$ cat src/rtl/mips_mainfsm_if.sv
// mips_mainfsm_if: opcode/zero inputs and datapath control outputs of the main FSM
interface mips_mainfsm_if;
    logic [5:0] op;
    logic       zero;
    logic       pcen, irwrite, memwrite, iord, regwrite, regdst, memtoreg, alusrca;
    logic [1:0] alusrcb, pcsrc, aluop;
    logic [3:0] state;
    modport master (output op, zero,
                    input pcen, irwrite, memwrite, iord, regwrite, regdst, memtoreg,
                          alusrca, alusrcb, pcsrc, aluop, state);
    modport slave  (input op, zero,
                    output pcen, irwrite, memwrite, iord, regwrite, regdst, memtoreg,
                           alusrca, alusrcb, pcsrc, aluop, state);
endinterface

$ cat src/rtl/mips_mainfsm.sv
// mips_mainfsm: multicycle MIPS main control FSM; outputs registered alongside the state
module mips_mainfsm (
    input logic clk,
    input logic rst,
    mips_mainfsm_if.slave bus
);
    typedef enum logic [3:0] {
        FETCH = 4'd0, DECODE = 4'd1, MEMADR = 4'd2, MEMRD = 4'd3, MEMWB = 4'd4, MEMWR = 4'd5,
        RTYPEEX = 4'd6, RTYPEWB = 4'd7, BEQEX = 4'd8, ADDIEX = 4'd9, ADDIWB = 4'd10, JEX = 4'd11
    } state_t;
    localparam logic [5:0] LW = 6'b100011, SW = 6'b101011, RTYPE = 6'b000000,
                           BEQ = 6'b000100, ADDI = 6'b001000, J = 6'b000010;
    state_t st, nx;
    logic [14:0] ctl;
    logic pcwrite, branch;
    // {pcwrite,branch,irwrite,memwrite,iord,regwrite,regdst,memtoreg,alusrca,alusrcb,pcsrc,aluop}
    function automatic logic [14:0] ctl_of(state_t s);
        case (s)
            FETCH:          return 15'b1_0_1_0_0_0_0_0_0_01_00_00;
            DECODE:         return 15'b0_0_0_0_0_0_0_0_0_11_00_00;
            MEMADR, ADDIEX: return 15'b0_0_0_0_0_0_0_0_1_10_00_00;
            MEMRD:          return 15'b0_0_0_0_1_0_0_0_0_00_00_00;
            MEMWB:          return 15'b0_0_0_0_0_1_0_1_0_00_00_00;
            MEMWR:          return 15'b0_0_0_1_1_0_0_0_0_00_00_00;
            RTYPEEX:        return 15'b0_0_0_0_0_0_0_0_1_00_00_10;
            RTYPEWB:        return 15'b0_0_0_0_0_1_1_0_0_00_00_00;
            BEQEX:          return 15'b0_1_0_0_0_0_0_0_1_00_01_01;
            ADDIWB:         return 15'b0_0_0_0_0_1_0_0_0_00_00_00;
            JEX:            return 15'b1_0_0_0_0_0_0_0_0_00_10_00;
            default:        return 15'b0;
        endcase
    endfunction
    always_comb begin
        nx = FETCH;
        case (st)
            FETCH:   nx = DECODE;
            DECODE:  nx = (bus.op == LW || bus.op == SW) ? MEMADR :
                          (bus.op == RTYPE) ? RTYPEEX :
                          (bus.op == BEQ)   ? BEQEX :
                          (bus.op == ADDI)  ? ADDIEX :
                          (bus.op == J)     ? JEX : FETCH;
            MEMADR:  nx = (bus.op == LW) ? MEMRD : (bus.op == SW) ? MEMWR : FETCH;
            MEMRD:   nx = MEMWB;
            RTYPEEX: nx = RTYPEWB;
            ADDIEX:  nx = ADDIWB;
            default: nx = FETCH;
        endcase
    end
    always_ff @(posedge clk) begin
        st  <= rst ? FETCH : nx;
        ctl <= ctl_of(rst ? FETCH : nx);
    end
    assign {pcwrite, branch, bus.irwrite, bus.memwrite, bus.iord, bus.regwrite, bus.regdst,
            bus.memtoreg, bus.alusrca, bus.alusrcb, bus.pcsrc, bus.aluop} = ctl;
    // Only pcen looks at zero, so a taken branch updates the PC within BEQEX
    assign bus.pcen  = pcwrite | (branch & bus.zero);
    assign bus.state = st;
endmodule

$ cat src/flat_wrapper.sv
// flat-port wrapper written by rule: the top's interface ports become plain ports
module mips_mainfsm_flat 
  (clk, rst, bus_op, bus_zero, bus_pcen, bus_irwrite, bus_memwrite, bus_iord, bus_regwrite, bus_regdst, bus_memtoreg, bus_alusrca, bus_alusrcb, bus_pcsrc, bus_aluop, bus_state);
  mips_mainfsm_if bus_i ();
  input logic clk;
  input logic rst;
  input wire logic [$bits(bus_i.op)-1:0] bus_op;
  input wire logic [$bits(bus_i.zero)-1:0] bus_zero;
  output wire logic [$bits(bus_i.pcen)-1:0] bus_pcen;
  output wire logic [$bits(bus_i.irwrite)-1:0] bus_irwrite;
  output wire logic [$bits(bus_i.memwrite)-1:0] bus_memwrite;
  output wire logic [$bits(bus_i.iord)-1:0] bus_iord;
  output wire logic [$bits(bus_i.regwrite)-1:0] bus_regwrite;
  output wire logic [$bits(bus_i.regdst)-1:0] bus_regdst;
  output wire logic [$bits(bus_i.memtoreg)-1:0] bus_memtoreg;
  output wire logic [$bits(bus_i.alusrca)-1:0] bus_alusrca;
  output wire logic [$bits(bus_i.alusrcb)-1:0] bus_alusrcb;
  output wire logic [$bits(bus_i.pcsrc)-1:0] bus_pcsrc;
  output wire logic [$bits(bus_i.aluop)-1:0] bus_aluop;
  output wire logic [$bits(bus_i.state)-1:0] bus_state;
  assign bus_i.op = bus_op;
  assign bus_i.zero = bus_zero;
  assign bus_pcen = bus_i.pcen;
  assign bus_irwrite = bus_i.irwrite;
  assign bus_memwrite = bus_i.memwrite;
  assign bus_iord = bus_i.iord;
  assign bus_regwrite = bus_i.regwrite;
  assign bus_regdst = bus_i.regdst;
  assign bus_memtoreg = bus_i.memtoreg;
  assign bus_alusrca = bus_i.alusrca;
  assign bus_alusrcb = bus_i.alusrcb;
  assign bus_pcsrc = bus_i.pcsrc;
  assign bus_aluop = bus_i.aluop;
  assign bus_state = bus_i.state;
  mips_mainfsm u_core (.clk(clk), .rst(rst), .bus(bus_i));
endmodule
$ cat config.mk
export PLATFORM = asap7
export DESIGN_NAME = mips_mainfsm_flat
export DESIGN_NICKNAME = d
export VERILOG_FILES = /design/src/rtl/mips_mainfsm_if.sv /design/src/rtl/mips_mainfsm.sv /design/src/flat_wrapper.sv
export SDC_FILE = /design/constraint.sdc
export NUM_CORES = 1
export LEC_CHECK = 0
export BUFFER_PORTS_ARGS = -buffer_cell BUFx4_ASAP7_75t_R
export CAP_MARGIN = 30
export CORE_ASPECT_RATIO = 1.5
export CORE_MARGIN = 1.2
export CORE_UTILIZATION = 50
export CORNER = WC
export CTS_CLUSTER_DIAMETER = 20
export CTS_CLUSTER_SIZE = 10
export DETAILED_ROUTE_END_ITERATION = 8
export GPL_TIMING_DRIVEN = 0
export HOLD_SLACK_MARGIN = 12.0
export PLACE_DENSITY = 0.77
export SYNTH_ARGS = -nofsm -noshare
export SYNTH_HDL_FRONTEND = slang
export SYNTH_SLANG_ARGS = --single-unit
$ cat constraint.sdc
# times in ps, capacitances in fF
create_clock -name clk -period 440 [get_ports clk]
set_input_delay 22 -clock clk [delete_from_list [all_inputs] [get_ports clk]]
set_output_delay 22 -clock clk [all_outputs]
set_load 5 [all_outputs]
$ cat asap7_excerpts/config.mk
# Excerpt of asap7/config.mk
# The design's config.mk overrides what is set with ?=.
export DONT_USE_CELLS          = *x1p*_ASAP7* *xp*_ASAP7*
export DONT_USE_CELLS          += SDF* ICG*
export IO_PLACER_H             ?= M4
export IO_PLACER_V             ?= M5
export PLACE_DENSITY ?= 0.60
export MIN_ROUTING_LAYER       ?= M2
export MIN_CLK_ROUTING_LAYER   ?= M4
export MAX_ROUTING_LAYER       ?= M7
$ cat asap7_excerpts/tech.lef
# Excerpt of asap7/lef/asap7_tech_1x_201209.lef
LAYER M2
  TYPE ROUTING ;
  DIRECTION HORIZONTAL ;
  WIDTH 0.018 ;
  PITCH 0.045 0.036 ;
END M2
LAYER M3
  TYPE ROUTING ;
  DIRECTION VERTICAL ;
  PITCH 0.036 ;
  WIDTH 0.018 ;
END M3
LAYER M4
  TYPE ROUTING ;
  DIRECTION HORIZONTAL ;
  PITCH 0.048 ;
  WIDTH 0.024 ;
END M4
LAYER M5
  TYPE ROUTING ;
  DIRECTION VERTICAL ;
  PITCH 0.048 ;
  WIDTH 0.024 ;
END M5
LAYER M6
  TYPE ROUTING ;
  DIRECTION HORIZONTAL ;
  PITCH 0.064 ;
  WIDTH 0.032 ;
END M6
LAYER M7
  TYPE ROUTING ;
  DIRECTION VERTICAL ;
  PITCH 0.064 ;
  WIDTH 0.032 ;
  TYPE ROUTING ;
  DIRECTION VERTICAL ;
END M7
# Excerpt of asap7/lef/asap7sc7p5t_28_R_1x_220121a.lef
SITE asap7sc7p5t
  CLASS CORE ;
  SIZE 0.054 BY 0.270 ;
END asap7sc7p5t
$ cat asap7_excerpts/setRC.tcl
# Excerpt of asap7/setRC.tcl
# kohm/um and fF/um, for estimates until the routed wires are extracted.
set_layer_rc -layer M2 -resistance 4.62311E-02 -capacitance 1.84542E-01
set_layer_rc -layer M3 -resistance 3.63251E-02 -capacitance 1.53955E-01
set_layer_rc -layer M4 -resistance 2.03083E-02 -capacitance 1.89434E-01
set_layer_rc -layer M5 -resistance 1.93005E-02 -capacitance 1.71593E-01
set_layer_rc -layer M6 -resistance 1.18619E-02 -capacitance 1.76146E-01
set_layer_rc -layer M7 -resistance 1.25311E-02 -capacitance 1.47030E-01
set_wire_rc -signal -resistance 3.23151E-02 -capacitance 1.73323E-01
set_wire_rc -clock -resistance 5.13971E-02 -capacitance 1.44549E-01
$ cat asap7_excerpts/cells.lib
/* Parts of the Liberty data used for synthesis and timing (excerpt, values as in the source).
   Cells: for some kinds of gate, the type with the most total area after synthesis of the first
   run. It also covers part of the worst setup path after synthesis of the first run. Delay tables
   are given for some arcs of that path, cut to the rows and columns near its slews and loads. All
   files have the units and conditions of the first. Other cells, attributes and tables are omitted.
   */
/* asap7/lib/NLDM/asap7sc7p5t_AO_RVT_SS_nldm_211120.lib.gz */
library (asap7sc7p5t_AO_RVT_SS_nldm_211120) {
  delay_model : table_lookup;
  capacitive_load_unit (1,ff);
  leakage_power_unit : "1pW";
  time_unit : "1ps";
  voltage_unit : "1V";
  input_threshold_pct_fall : 50;
  input_threshold_pct_rise : 50;
  nom_temperature : 100;
  nom_voltage : 0.63;
  output_threshold_pct_fall : 50;
  output_threshold_pct_rise : 50;
  slew_lower_threshold_pct_fall : 10;
  slew_lower_threshold_pct_rise : 10;
  slew_upper_threshold_pct_fall : 90;
  slew_upper_threshold_pct_rise : 90;
  operating_conditions (PVT_0P63V_100C) {
    process : 1;
    temperature : 100;
    voltage : 0.63;
  }
  lu_table_template (delay_template_7x7_x1) {
    variable_1 : input_net_transition;
    variable_2 : total_output_net_capacitance;
  }
  cell (AO21x1_ASAP7_75t_R) {
    area : 0.08748;
    pin (Y) {
      direction : output;
      function : "(A1 * A2) + (B)";
      max_capacitance : 46.08;
      timing () {
        related_pin : "A1";
        timing_sense : positive_unate;
        timing_type : combinational;
        cell_fall (delay_template_7x7_x1) {
          index_1 ("20, 40, 80");
          index_2 ("0.72, 1.44, 2.88");
          values ( \
            "33.9511, 38.566, 46.5066", \
            "39.9389, 44.5827, 52.5318", \
            "48.8057, 53.6596, 61.813" \
          );
        }
      }
    }
    pin (A1) {
      direction : input;
      capacitance : 0.514506;
    }
    pin (A2) {
      direction : input;
      capacitance : 0.528252;
    }
    pin (B) {
      direction : input;
      capacitance : 0.529141;
    }
  }
}
/* asap7/lib/NLDM/asap7sc7p5t_INVBUF_RVT_SS_nldm_220122.lib.gz */
library (asap7sc7p5t_INVBUF_RVT_SS_nldm_211120) {
  lu_table_template (delay_template_7x7_x1) {
    variable_1 : input_net_transition;
    variable_2 : total_output_net_capacitance;
  }
  cell (BUFx2_ASAP7_75t_R) {
    area : 0.0729;
    leakage_power () {
      value : 1885.9;
    }
    pin (Y) {
      direction : output;
      function : "A";
      max_capacitance : 92.16;
      timing () {
        related_pin : "A";
        timing_sense : positive_unate;
        timing_type : combinational;
        cell_rise (delay_template_7x7_x1) {
          index_1 ("10, 20, 40");
          index_2 ("1.44, 2.88");
          values ( \
            "26.3042, 31.6256", \
            "29.897, 35.1704", \
            "36.702, 41.9959" \
          );
        }
      }
    }
    pin (A) {
      direction : input;
      capacitance : 0.5065;
    }
  }
  cell (INVx1_ASAP7_75t_R) {
    area : 0.04374;
    leakage_power () {
      value : 707.158;
    }
    pin (Y) {
      direction : output;
      function : "!A";
      max_capacitance : 46.08;
    }
    pin (A) {
      direction : input;
      capacitance : 0.578766;
    }
  }
  cell (INVx5_ASAP7_75t_R) {
    area : 0.10206;
    pin (Y) {
      direction : output;
      function : "!A";
      max_capacitance : 184.32;
      timing () {
        related_pin : "A";
        timing_sense : negative_unate;
        timing_type : combinational;
        cell_fall (delay_template_7x7_x1) {
          index_1 ("80, 160, 320");
          index_2 ("2.88, 5.76, 11.52");
          values ( \
            "21.3861, 28.4184, 39.0966", \
            "28.6579, 38.5267, 53.4455", \
            "38.0142, 52.1485, 72.7134" \
          );
        }
      }
    }
    pin (A) {
      direction : input;
      capacitance : 2.69779;
    }
  }
}
/* asap7/lib/NLDM/asap7sc7p5t_SEQ_RVT_SS_nldm_220123.lib */
library (asap7sc7p5t_SEQ_RVT_SS_nldm_220123) {
  lu_table_template (delay_template_7x7) {
    variable_1 : input_net_transition;
    variable_2 : total_output_net_capacitance;
  }
  cell (DFFHQNx1_ASAP7_75t_R) {
    area : 0.2916;
    leakage_power () {
      value : 3148.24;
    }
    pin (QN) {
      direction : output;
      function : "IQN";
      max_capacitance : 46.08;
      timing () {
        related_pin : "CLK";
        timing_sense : non_unate;
        timing_type : rising_edge;
        cell_rise (delay_template_7x7) {
          index_1 ("5, 10");
          index_2 ("2.88, 5.76");
          values ( \
            "89.0468, 110.158", \
            "90.8545, 111.962" \
          );
        }
      }
    }
    pin (CLK) {
      direction : input;
      capacitance : 0.446638;
    }
    pin (D) {
      direction : input;
      capacitance : 0.524726;
    }
    ff (IQN,IQNN) {
      clocked_on : "CLK";
      next_state : "!D";
    }
  }
}
/* asap7/lib/NLDM/asap7sc7p5t_SIMPLE_RVT_SS_nldm_211120.lib.gz */
library (asap7sc7p5t_SIMPLE_RVT_SS_nldm_211120) {
  lu_table_template (delay_template_7x7_x1) {
    variable_1 : input_net_transition;
    variable_2 : total_output_net_capacitance;
  }
  cell (AND3x1_ASAP7_75t_R) {
    area : 0.08748;
    leakage_power () {
      value : 1507.8;
    }
    pin (Y) {
      direction : output;
      function : "(A * B * C)";
      max_capacitance : 46.08;
      timing () {
        related_pin : "B";
        timing_sense : positive_unate;
        timing_type : combinational;
        cell_rise (delay_template_7x7_x1) {
          index_1 ("40, 80");
          index_2 ("0.72, 1.44");
          values ( \
            "42.0792, 47.922", \
            "49.7232, 55.8127" \
          );
        }
      }
    }
    pin (A) {
      direction : input;
      capacitance : 0.548668;
    }
    pin (B) {
      direction : input;
      capacitance : 0.511133;
    }
    pin (C) {
      direction : input;
      capacitance : 0.510343;
    }
  }
}
---- Cells and area after synthesis of the first run, for the excerpt's cell types ----
instances and area
  library cell      number  area of all instances (um2)
  DFFHQNx1          17      4.957
  INVx1             16      0.700
  AND3x1            7       0.612
  BUFx2             7       0.510
  AO21x1            4       0.350
  INVx5             1       0.102
  other types (24)  51      5.278
  all cells         103     12.510

---- Cell delays on the worst setup path before layout of the first run ----
OpenSTA, ideal clock, no wires.
launch
  path kind ............................... register -> register
  clock arrival at the launching flip-flop .. 0.0 ps
arc by arc
  library cell  arc      transitions  input transition (ps)  fanout  load capacitance (fF)  arc delay (ps)
  DFFHQNx1      CLK->QN  rise->rise   0.0                    6       5.68                   107.8
  INVx5         A->Y     rise->fall   96.1                   4       7.43                   33.8
  OR4x1         A->Y     fall->fall   36.9                   2       1.66                   64.3
  AO21x1        A1->Y    fall->fall   32.3                   3       1.94                   45.0
  NAND2x1       B->Y     fall->rise   27.1                   4       2.56                   32.3
  AND3x1        B->Y     rise->rise   48.5                   2       0.91                   45.2
  AO32x1        B1->Y    rise->rise   23.5                   1       0.51                   37.0
  BUFx2         A->Y     rise->rise   20.2                   1       0.52                   26.6
end of the path
  data arrival time ....................... 392.1 ps
  required time ........................... 412.4 ps
  slack ................................... 20.3 ps

==> results.yml, run 1 <==
global_route:
  grt_use_total: 0.0551
  grt_pass1_wl_um: 381
  overflow: 0
  grt_pass1_vias: 885
  grt_start_max_net_pins: 10
floorplanning:
  die_h_um: 8.53
  core_area_sq_um: 23.7
  num_rows: 22
  io_pins: 27
  start_util: 0.527
  die_area_sq_um: 55.3
  die_w_um: 6.48
critical_path:
  critPathRequiredTime_ps: 486
  path_cells: "INVx5 > OR4x1 > AO21x1 > NAND2x1 > AND3x1 > AO32x1 > BUFx2"
  r2r_slack_ps: 18
  reg2reg_to: "u_core.ctl[14]"
  critPathMaxStageDelay_ps: 119
  critPathBufInv: 2
  slowest_stage: "DFFHQNx2"
  r2r_cells: 7
  path_class: "register to register"
  cp-end-kind: "register"
  worstPathArrival_ps: 469
  timing.rr.start: "u_core.bus.state[3]"
  cp-start-kind: "register"
  worstPathMaxFanout: 6
  cp_top_family: "simple AND/OR/NAND/NOR gates"
worst_hold_path:
  whs_endpoint: "u_core.ctl[6]"
  hold_class: "input port to register"
  min_from: "rst"
  worstHoldPathCells: 4
clock_network:
  numCtsBuffers: 3
  insertion_delay_ps: 64
  cts_tree: "built"
  ctsHtreeMaxLevel: 1
  clkTransAtPathRegs_ps: 44
  clk_path_buf_depth: 2
  cts_sinks: 17
  root_buffer: "BUFx2"
placed_design:
  dpl_worst_slack_ps: 12.7
  gp_congestion: 0.475
  dpl.hpwl_um: 198
  dpl.cell_count: 173
  portBuffers: 26
synth:
  synthTopCellsByArea: "DFFHQNx1, INVx1, AND3x1, BUFx2, AOI21x1"
  synthesis.nets: 112
  syn_area_sq_um: 12.5
  ys_warn_count: 1
  postSynthCellCount: 103
  synth_top_cells_by_count: "DFFHQNx1, INVx1, AND3x1, BUFx2, INVx2"
  synthArstFlopShare: 0
  ys_seq_area_frac: 0.396
  synth_top_area_frac: 0.396
  yosysMostFrequentCell: "DFFHQNx1"
  synth_seq_cells: 17
  yosysTopAreaCell: "DFFHQNx1"
  ys.flop_type: "DFFHQNx1"
  avgSynthCellArea_sq_um: 0.121
  synth_cell_types: 30
pwr:
  power_per_cell_area_nw_per_um2: 4110
  ir_worst_vdd_mv: 1.98
  power_leakage_nw: 248
timing:
  hold_slack_ps: 25.2
  setup_viol: 0
  fin_crit_ps: 422
  final_hold_viol_count: 0
  fin_crit_sh: 0.960
  clock_skew_ps: 5.34
  slew_violations: 0
  tightest_slew_ps: 76.4
  max_freq_mhz: 2370
  fin_setup_tns_ps: 0
  timing.final.ws_setup_ps: 17.6
  slew_headroom: 0.761
  grt_setup_unrepaired: "no"
route:
  vias_per_cell: 5.27
  drt_iter0_markers: 0
  routed_wl_um: 228
  drcViolationCount: 0
  wl_per_cell_um: 1.27
  dr.pass1.iters: 1
  vias: 943
  ant_nets: 0
run:
  drv_cap: 0
layout:
  diodes: 0
  area_growth_pct: 35.1
  nFillCells: 125
  drive_gt1_frac: 0.459
  final_cells: 179
  nets: 145
outcome:
  outcome: "completed"
==> metrics by stage <==
| stage | instance area [sq um] | total power [mW] | util |
|---|---|---|---|
| 3_5_place_dp | 16.4 | 0.0529 | 0.693 |
| 2_1_floorplan | 12.5 | 0.0481 | - |
| 5_1_grt | 16.9 | 0.0713 | 0.712 |
| 4_1_cts | 16.9 | 0.0696 | 0.711 |
| 6_report | 16.9 | 0.0694 | 0.712 |
| 3_3_place_gp | 16.4 | 0.0527 | 0.693 |
==> layer usage <==
metal / part of all wire / wire, um / vias up / track usage
M5: 0.048 / 11 / 0 / 0.0310
M7: 0 / 0 / - / 0
M1: - / - / 391 / -
M6: 0 / 0 / 0 / 0
M2: 0.32 / 72 / 495 / 0.0853
M3: 0.54 / 124 / 46 / 0.129
M4: 0.083 / 19 / 11 / 0.0228
==> worst min-delay path, cell delays in order <==
cell and delay, ps:
BUFx2 19, BUFx4 33, BUFx2 29, AOI21x1 12
==> how the worst max path moves through the flow <==
stage	startpoint	endpoint	slack (ps)	depth (start not counted)
after floorplan	u_core.bus.state[3]	u_core.ctl[14]	20	7
after global placement	u_core.bus.state[3]	u_core.ctl[14]	11	7
after detailed placement	u_core.bus.state[3]	u_core.ctl[14]	13	7
after CTS	u_core.bus.state[3]	u_core.ctl[14]	5	7
after global routing	u_core.bus.state[2]	u_core.ctl[14]	9	7
final	u_core.bus.state[3]	u_core.ctl[14]	18	7
==> timing repair <==
action                                  CTS  global route
endpoints found under the hold margin     2             0
setup buffers                             0             0
endpoints found under the setup margin    0             1
gates resized for setup                   0             1
hold buffers                              2             0
==> report_power, final <==
part	total [mW]	internal, mW	switching, mW
Clock	0.0177	0.00719	0.0105
Combinational	0.0140	0.00663	0.00716
Sequential	0.0377	0.0370	0.000613
Total	0.0694	0.0508	0.0183
==> area by class of cell <==
| type | count | area (sq um) | share of cell area |
|---|---|---|---|
| multi-input combinational | 53 | 5.60 | 0.331 |
| sequential | 17 | 4.97 | 0.294 |
| inverter | 24 | 1.21 | 0.0716 |
| clock buffer | 4 | 0.292 | 0.0173 |
| tap | 44 | 1.28 | 0.0759 |
| buffer | 9 | 0.744 | 0.0440 |
| timing repair buffer | 28 | 2.80 | 0.166 |
==> cells by family (layout without fill, tap and decap cells) <==
family	after synthesis	in the layout	synth area share
AND/OR/NAND/NOR	34	34	0.260
buffers and inverters	33	65	0.156
AO/OA/AOI/OAI	17	17	0.161
flip-flops	17	17	0.396
XOR/XNOR	2	2	0.0268
==> state kept, by name (all words and copies together) (netlist names) <==
register and flops:
u_core.ctl 13, u_core.bus.state 4
==> layout by cell type, fill, tap and decap left out, drive strengths merged, types with 3 or more instances in the layout <==
| cell | netlist | routed |
|---|---|---|
| OA21 | 3 | 3 |
| AND4 | 4 | 4 |
| AND3 | 7 | 7 |
| INV | 24 | 24 |
| BUF | 9 | 41 |
| AO21 | 4 | 4 |
| DFFHQN | 17 | 17 |
| OR3 | 5 | 5 |
| NAND2 | 6 | 6 |
| NOR2 | 4 | 4 |
| AOI21 | 4 | 4 |
| AND2 | 4 | 4 |
Power figures use the tool's default switching activity.
==> run 2, diff against run 1 <==
Settings changed: ABC_AREA set to 1, PLACE_DENSITY 0.77 to 0.75.
==> results.yml, run 2 <==
outcome:
  outcome: "completed"
synth:
  syn_area_sq_um: 17.5
  avgSynthCellArea_sq_um: 0.125
  ys_seq_area_frac: 0.283
  ys.flop_type: "DFFHQNx1"
  synthTopCellsByArea: "DFFHQNx1, NOR2x1, OAI21x1, NAND3x2, NOR2x2"
  synthArstFlopShare: 0
  synth_seq_cells: 17
  synth_cell_types: 25
  yosysMostFrequentCell: "INVx1"
  synth_top_area_frac: 0.283
  synthesis.nets: 149
  yosysTopAreaCell: "DFFHQNx1"
  ys_warn_count: 1
  synth_top_cells_by_count: "INVx1, DFFHQNx1, NOR2x1, OAI21x1, NAND2x1"
  postSynthCellCount: 140
critical_path:
  cp-startpoint: "u_core.bus.state[3]"
  timing.rr.start: "u_core.bus.state[3]"
  r2r_slack_ps: 20
  worstPathMaxFanout: 4
  worstPathArrival_ps: 462
  path_class: "register to register"
  r2r_cells: 7
  cp-start-kind: "register"
  path_cells: "NOR2x1 > NAND3x1 > INVx1 > NOR2x1 > OAI21x1 > OAI21x1 > AND4x2"
  slowest_stage: "DFFHQNx1"
  reg2reg_to: "u_core.ctl[13]"
  crit_end: "u_core.ctl[13]"
  cp-end-kind: "register"
  critPathRequiredTime_ps: 482
  critPathMaxStageDelay_ps: 124
clock_network:
  numCtsBuffers: 3
  cts_tree: "built"
  cts_setup_buffers: 0
  root_buffer: "BUFx2"
  ctsHtreeMaxLevel: 1
  clkTransAtPathRegs_ps: 46
  cts_sinks: 17
  insertion_delay_ps: 65
  clk_path_buf_depth: 2
timing:
  slew_violations: 0
  setup_viol: 0
  fin_setup_tns_ps: 0
  fin_crit_ps: 420
  final_hold_viol_count: 0
  clock_skew_ps: 7.13
  fin_crit_sh: 0.955
  slew_headroom: 0.684
  max_freq_mhz: 2380
  tightest_slew_ps: 101
  grt_setup_unrepaired: "no"
layout:
  drive_gt1_frac: 0.415
  final_common_cell: "BUFx4"
  area_growth_pct: 26.7
  largest_reg_flops: 13
  most-common-layout-cells: "BUFx4, INVx1, NOR2x1, DFFHQNx1, OAI21x1"
  nets: 181
  regMostFlops: "u_core.ctl"
  diodes: 0
pwr:
  power_uw: 77.9
  power_leakage_nw: 320
  power_per_cell_area_nw_per_um2: 3510
  ir_worst_vdd_mv: 2.24
route:
  vias_per_cell: 4.77
  dr.pass1.iters: 2
  vias: 1063
  drcViolationCount: 0
  drt_iter0_markers: 18
  routed_wl_um: 253
  wl_per_cell_um: 1.13
  ant_nets: 0
floorplanning:
  die_w_um: 7.23
  start_util: 0.525
  die_h_um: 9.65
  core_area_sq_um: 33.4
  die_area_sq_um: 69.8
  num_rows: 26
  io_pins: 27
placed_design:
  gp_congestion: 0.487
  portBuffers: 26
  dpl.hpwl_um: 239
global_route:
  grt_pass1_wl_um: 459
  grt_pass1_vias: 1111
  grt_use_total: 0.0524
  overflow: 0
  grt_start_max_net_pins: 11
worst_hold_path:
  hold_class: "input port to register"
run:
  drv_cap: 0
run 2: changes by cell type in the layout (fill, tap and decap cells not counted), sizes merged, moves of 2 or more:
cell	delta
AND4	-2
AND3	-2
OA21	-3
NAND3	+11
NAND2	+5
NOR2	+20
OAI21	+11
AO21	-3
OR3	-5
AOI21	+4
INV	+10
run 2: final cells by class:
class,count,area (sq um)
sequential,17,4.97
timing repair buffer,27,2.73
inverter,34,1.75
clock buffer,4,0.423
tap,52,1.52
fill,191,11.2
multi-input combinational,80,9.81
buffer,9,0.991
run 2: worst min path at each step:
stage | start | to | slack (ps) | cells after the start
after detailed placement | rst | u_core.bus.state[0] | 86 | 3
after global routing | rst | u_core.bus.state[3] | 31 | 4
after CTS | rst | u_core.bus.state[0] | 30 | 4
final | rst | u_core.bus.state[3] | 31 | 4
after global placement | rst | u_core.bus.state[0] | 87 | 3
after floorplan | rst | u_core.bus.state[3] | 45 | 2
run 2: kinds of logic after synthesis:
group                  synth area share
AOI/OAI and AO/OA                 0.138
buffers and inverters             0.157
DFF                               0.283
and+or+nand+nor                   0.422
run 2: layer usage:
metal  global-route usage  vias to the layer above  wire length (um)
M1                      -                      478                 -
M2                 0.0829                      541                73
M3                  0.130                       35               153
M4                 0.0128                        9                17
M5                 0.0245                        0                 9
M6                      0                        0                 0
M7                      0                        -                 0
run 2: what timing repair did:
action | CTS | global route
hold buffers | 1 | 0
gates resized for setup | 0 | 1
endpoints found under the setup margin | 0 | 1
endpoints found under the hold margin | 3 | 0
run 2: power by group:
| group | leakage, nW | switching, mW | total [mW] | internal [mW] |
|---|---|---|---|---|
| Combinational | 266 | 0.00987 | 0.0166 | 0.00650 |
| Clock | 7.07 | 0.0105 | 0.0234 | 0.0129 |
| Sequential | 46.5 | 0.000806 | 0.0379 | 0.0370 |
| Total | 320 | 0.0212 | 0.0779 | 0.0564 |
run 2: worst max-delay path: cells and delay by family, from the launching register on:
| family | cells | cell delay (ps) |
|---|---|---|
| AOI/OAI and AO/OA | 2 | 70 |
| and+or+nand+nor | 4 | 174 |
| DFF | 1 | 124 |
| buffers and inverters | 1 | 28 |
run 2: metrics by stage:
stage / setup WS [ps] / hold slack [ps] / area (sq um) / cells / util
finish: 19.8 / 30.8 / 22.2 / 223 / 0.665
global route: 0.368 / 30.7 / 22.2 / 223 / 0.665
CTS: 18.4 / 30.3 / 22.2 / 223 / 0.665
detailed placement: 29.2 / 86.4 / 21.7 / 218 / 0.650
global placement: 31.2 / 87.1 / 21.7 / 218 / 0.650
floorplan: 54.4 / 45.3 / 17.5 / 140 / -
==> run 3, diff against run 2 <==
Settings changed: CELL_PAD_IN_SITES_DETAIL_PLACEMENT set to 1, CELL_PAD_IN_SITES_GLOBAL_PLACEMENT set to 1, CORE_UTILIZATION 50 to 43, PLACE_DENSITY 0.75 to not set, PLACE_DENSITY_LB_ADDON set to 0.1.
==> results.yml, run 3 (synthesis gave the netlist of run 2 again) <==
route:
  routed_wl_um: 310
  dr.pass1.iters: 2
  wl_per_cell_um: 1.35
  vias_per_cell: 4.78
  ant_nets: 0
  vias: 1094
  drt_iter0_markers: 9
  drcViolationCount: 0
global_route:
  overflow: 0
  grt_use_total: 0.0543
  grt_pass1_vias: 1237
  grt_start_max_net_pins: 11
  grt_pass1_wl_um: 538
critical_path:
  cp-start-kind: "register"
  worstPathMaxFanout: 4
  slowest_stage: "DFFHQNx1"
  r2r_cells: 7
  path_cells: "NAND2x2 > NOR2x2 > AND2x4 > OAI21x1 > INVx1 > OAI21x1 > AND4x2"
  cp-end-kind: "register"
  critPathRequiredTime_ps: 484
  critPathMaxStageDelay_ps: 124
  worstPathArrival_ps: 458
  critical_path.most_common_cell: "OAI21x1"
  path_class: "register to register"
layout:
  nets: 183
  regMostFlops: "u_core.ctl"
  largest_reg_flops: 13
  area_growth_pct: 28.2
  most-common-layout-cells: "BUFx4, INVx1, NOR2x1, DFFHQNx1"
  drive_gt1_frac: 0.422
  final_common_cell: "BUFx4"
  diodes: 0
timing:
  slew_violations: 0
  final_hold_viol_count: 0
  fin_crit_ps: 415
  slew_headroom: 0.682
  tightest_slew_ps: 102
  setup_viol: 0
  fin_crit_sh: 0.942
  fin_setup_tns_ps: 0
  grt_setup_unrepaired: "no"
  max_freq_mhz: 2410
  clock_skew_ps: 6.76
floorplanning:
  die_w_um: 7.61
  die_h_um: 10.2
  core_area_sq_um: 38.8
  start_util: 0.452
  num_rows: 28
  io_pins: 27
  die_area_sq_um: 77.7
outcome:
  outcome: "completed"
placed_design:
  portBuffers: 26
  dpl.hpwl_um: 291
  gp_congestion: 0.483
pwr:
  power_leakage_nw: 323
  power_per_cell_area_nw_per_um2: 3500
  ir_worst_vdd_mv: 1.55
  power_uw: 78.6
clock_network:
  numCtsBuffers: 3
  root_buffer: "BUFx2"
  ctsHtreeMaxLevel: 1
  cts_sinks: 17
  clkTransAtPathRegs_ps: 47
  clk_path_buf_depth: 2
  cts_tree: "built"
  insertion_delay_ps: 66
worst_hold_path:
  worstHoldPathCells: 4
  hold_class: "input port to register"
run:
  drv_cap: 0
==> run 3: changes by cell type in the layout (fill, tap and decap cells not counted) <==
cell   change
BUFx2      +2
==> run 3: area by class of cell <==
type                            instances  area [sq um]
Sequential cell                        17          4.97
Multi-Input combinational cell         80          9.81
Clock buffer                            4         0.423
Inverter                               34          1.75
Timing Repair Buffer                   29          2.87
Buffer                                  9         0.991
Fill cell                             302          16.3
Tap cell                               56          1.63
==> run 3: what timing repair did <==
item	in CTS	in global routing
setup endpoints to repair	0	5
setup buffers	0	2
endpoints found under the hold margin	3	0
hold buffers	1	0
gates resized for setup	0	1
==> run 3: where the power goes <==
group          switching (mW)  internal, mW
clock network          0.0109        0.0129
logic                  0.0101       0.00653
registers            0.000859        0.0370
==> run 3: path summary, 6_finish.rpt <==
check / start / to / slack [ps]
min: rst / u_core.bus.state[3] / 31
max reg2reg: u_core.bus.state[2] / u_core.ctl[13] / 25
min reg2reg: u_core.bus.state[0] / u_core.bus.state[0] / 172
max: u_core.bus.state[2] / u_core.ctl[13] / 25
==> run 3: per-layer routing <==
metal,track usage,part of all wire,wire length (um),up-vias
M6,0,0,0,0
M4,0.00899,0.061,19,13
M2,0.0810,0.27,83,563
M5,0.0245,0.042,13,0
M7,0,0,0,-
M1,-,-,-,481
M3,0.144,0.62,193,37
==> run 3: metrics by stage <==
stage,area [sq um],hold slack [ps],utilization,cells,setup WS (ps)
CTS,22.3,31.2,0.575,227,8.82
global placement,21.8,87.8,0.562,222,21.0
floorplan,17.5,45.3,-,140,54.4
detailed placement,21.8,88.5,0.562,222,20.7
finish,22.5,31.5,0.579,229,25.4
global route,22.5,31.0,0.579,229,7.87
==> run 3: critical path, delay by kind of cell, from the launching register on <==
kind,cells,cell delay [ps]
buffers and inverters,1,28
and+or+nand+nor,4,179
AOI/OAI and AO/OA,2,59
DFF,1,124
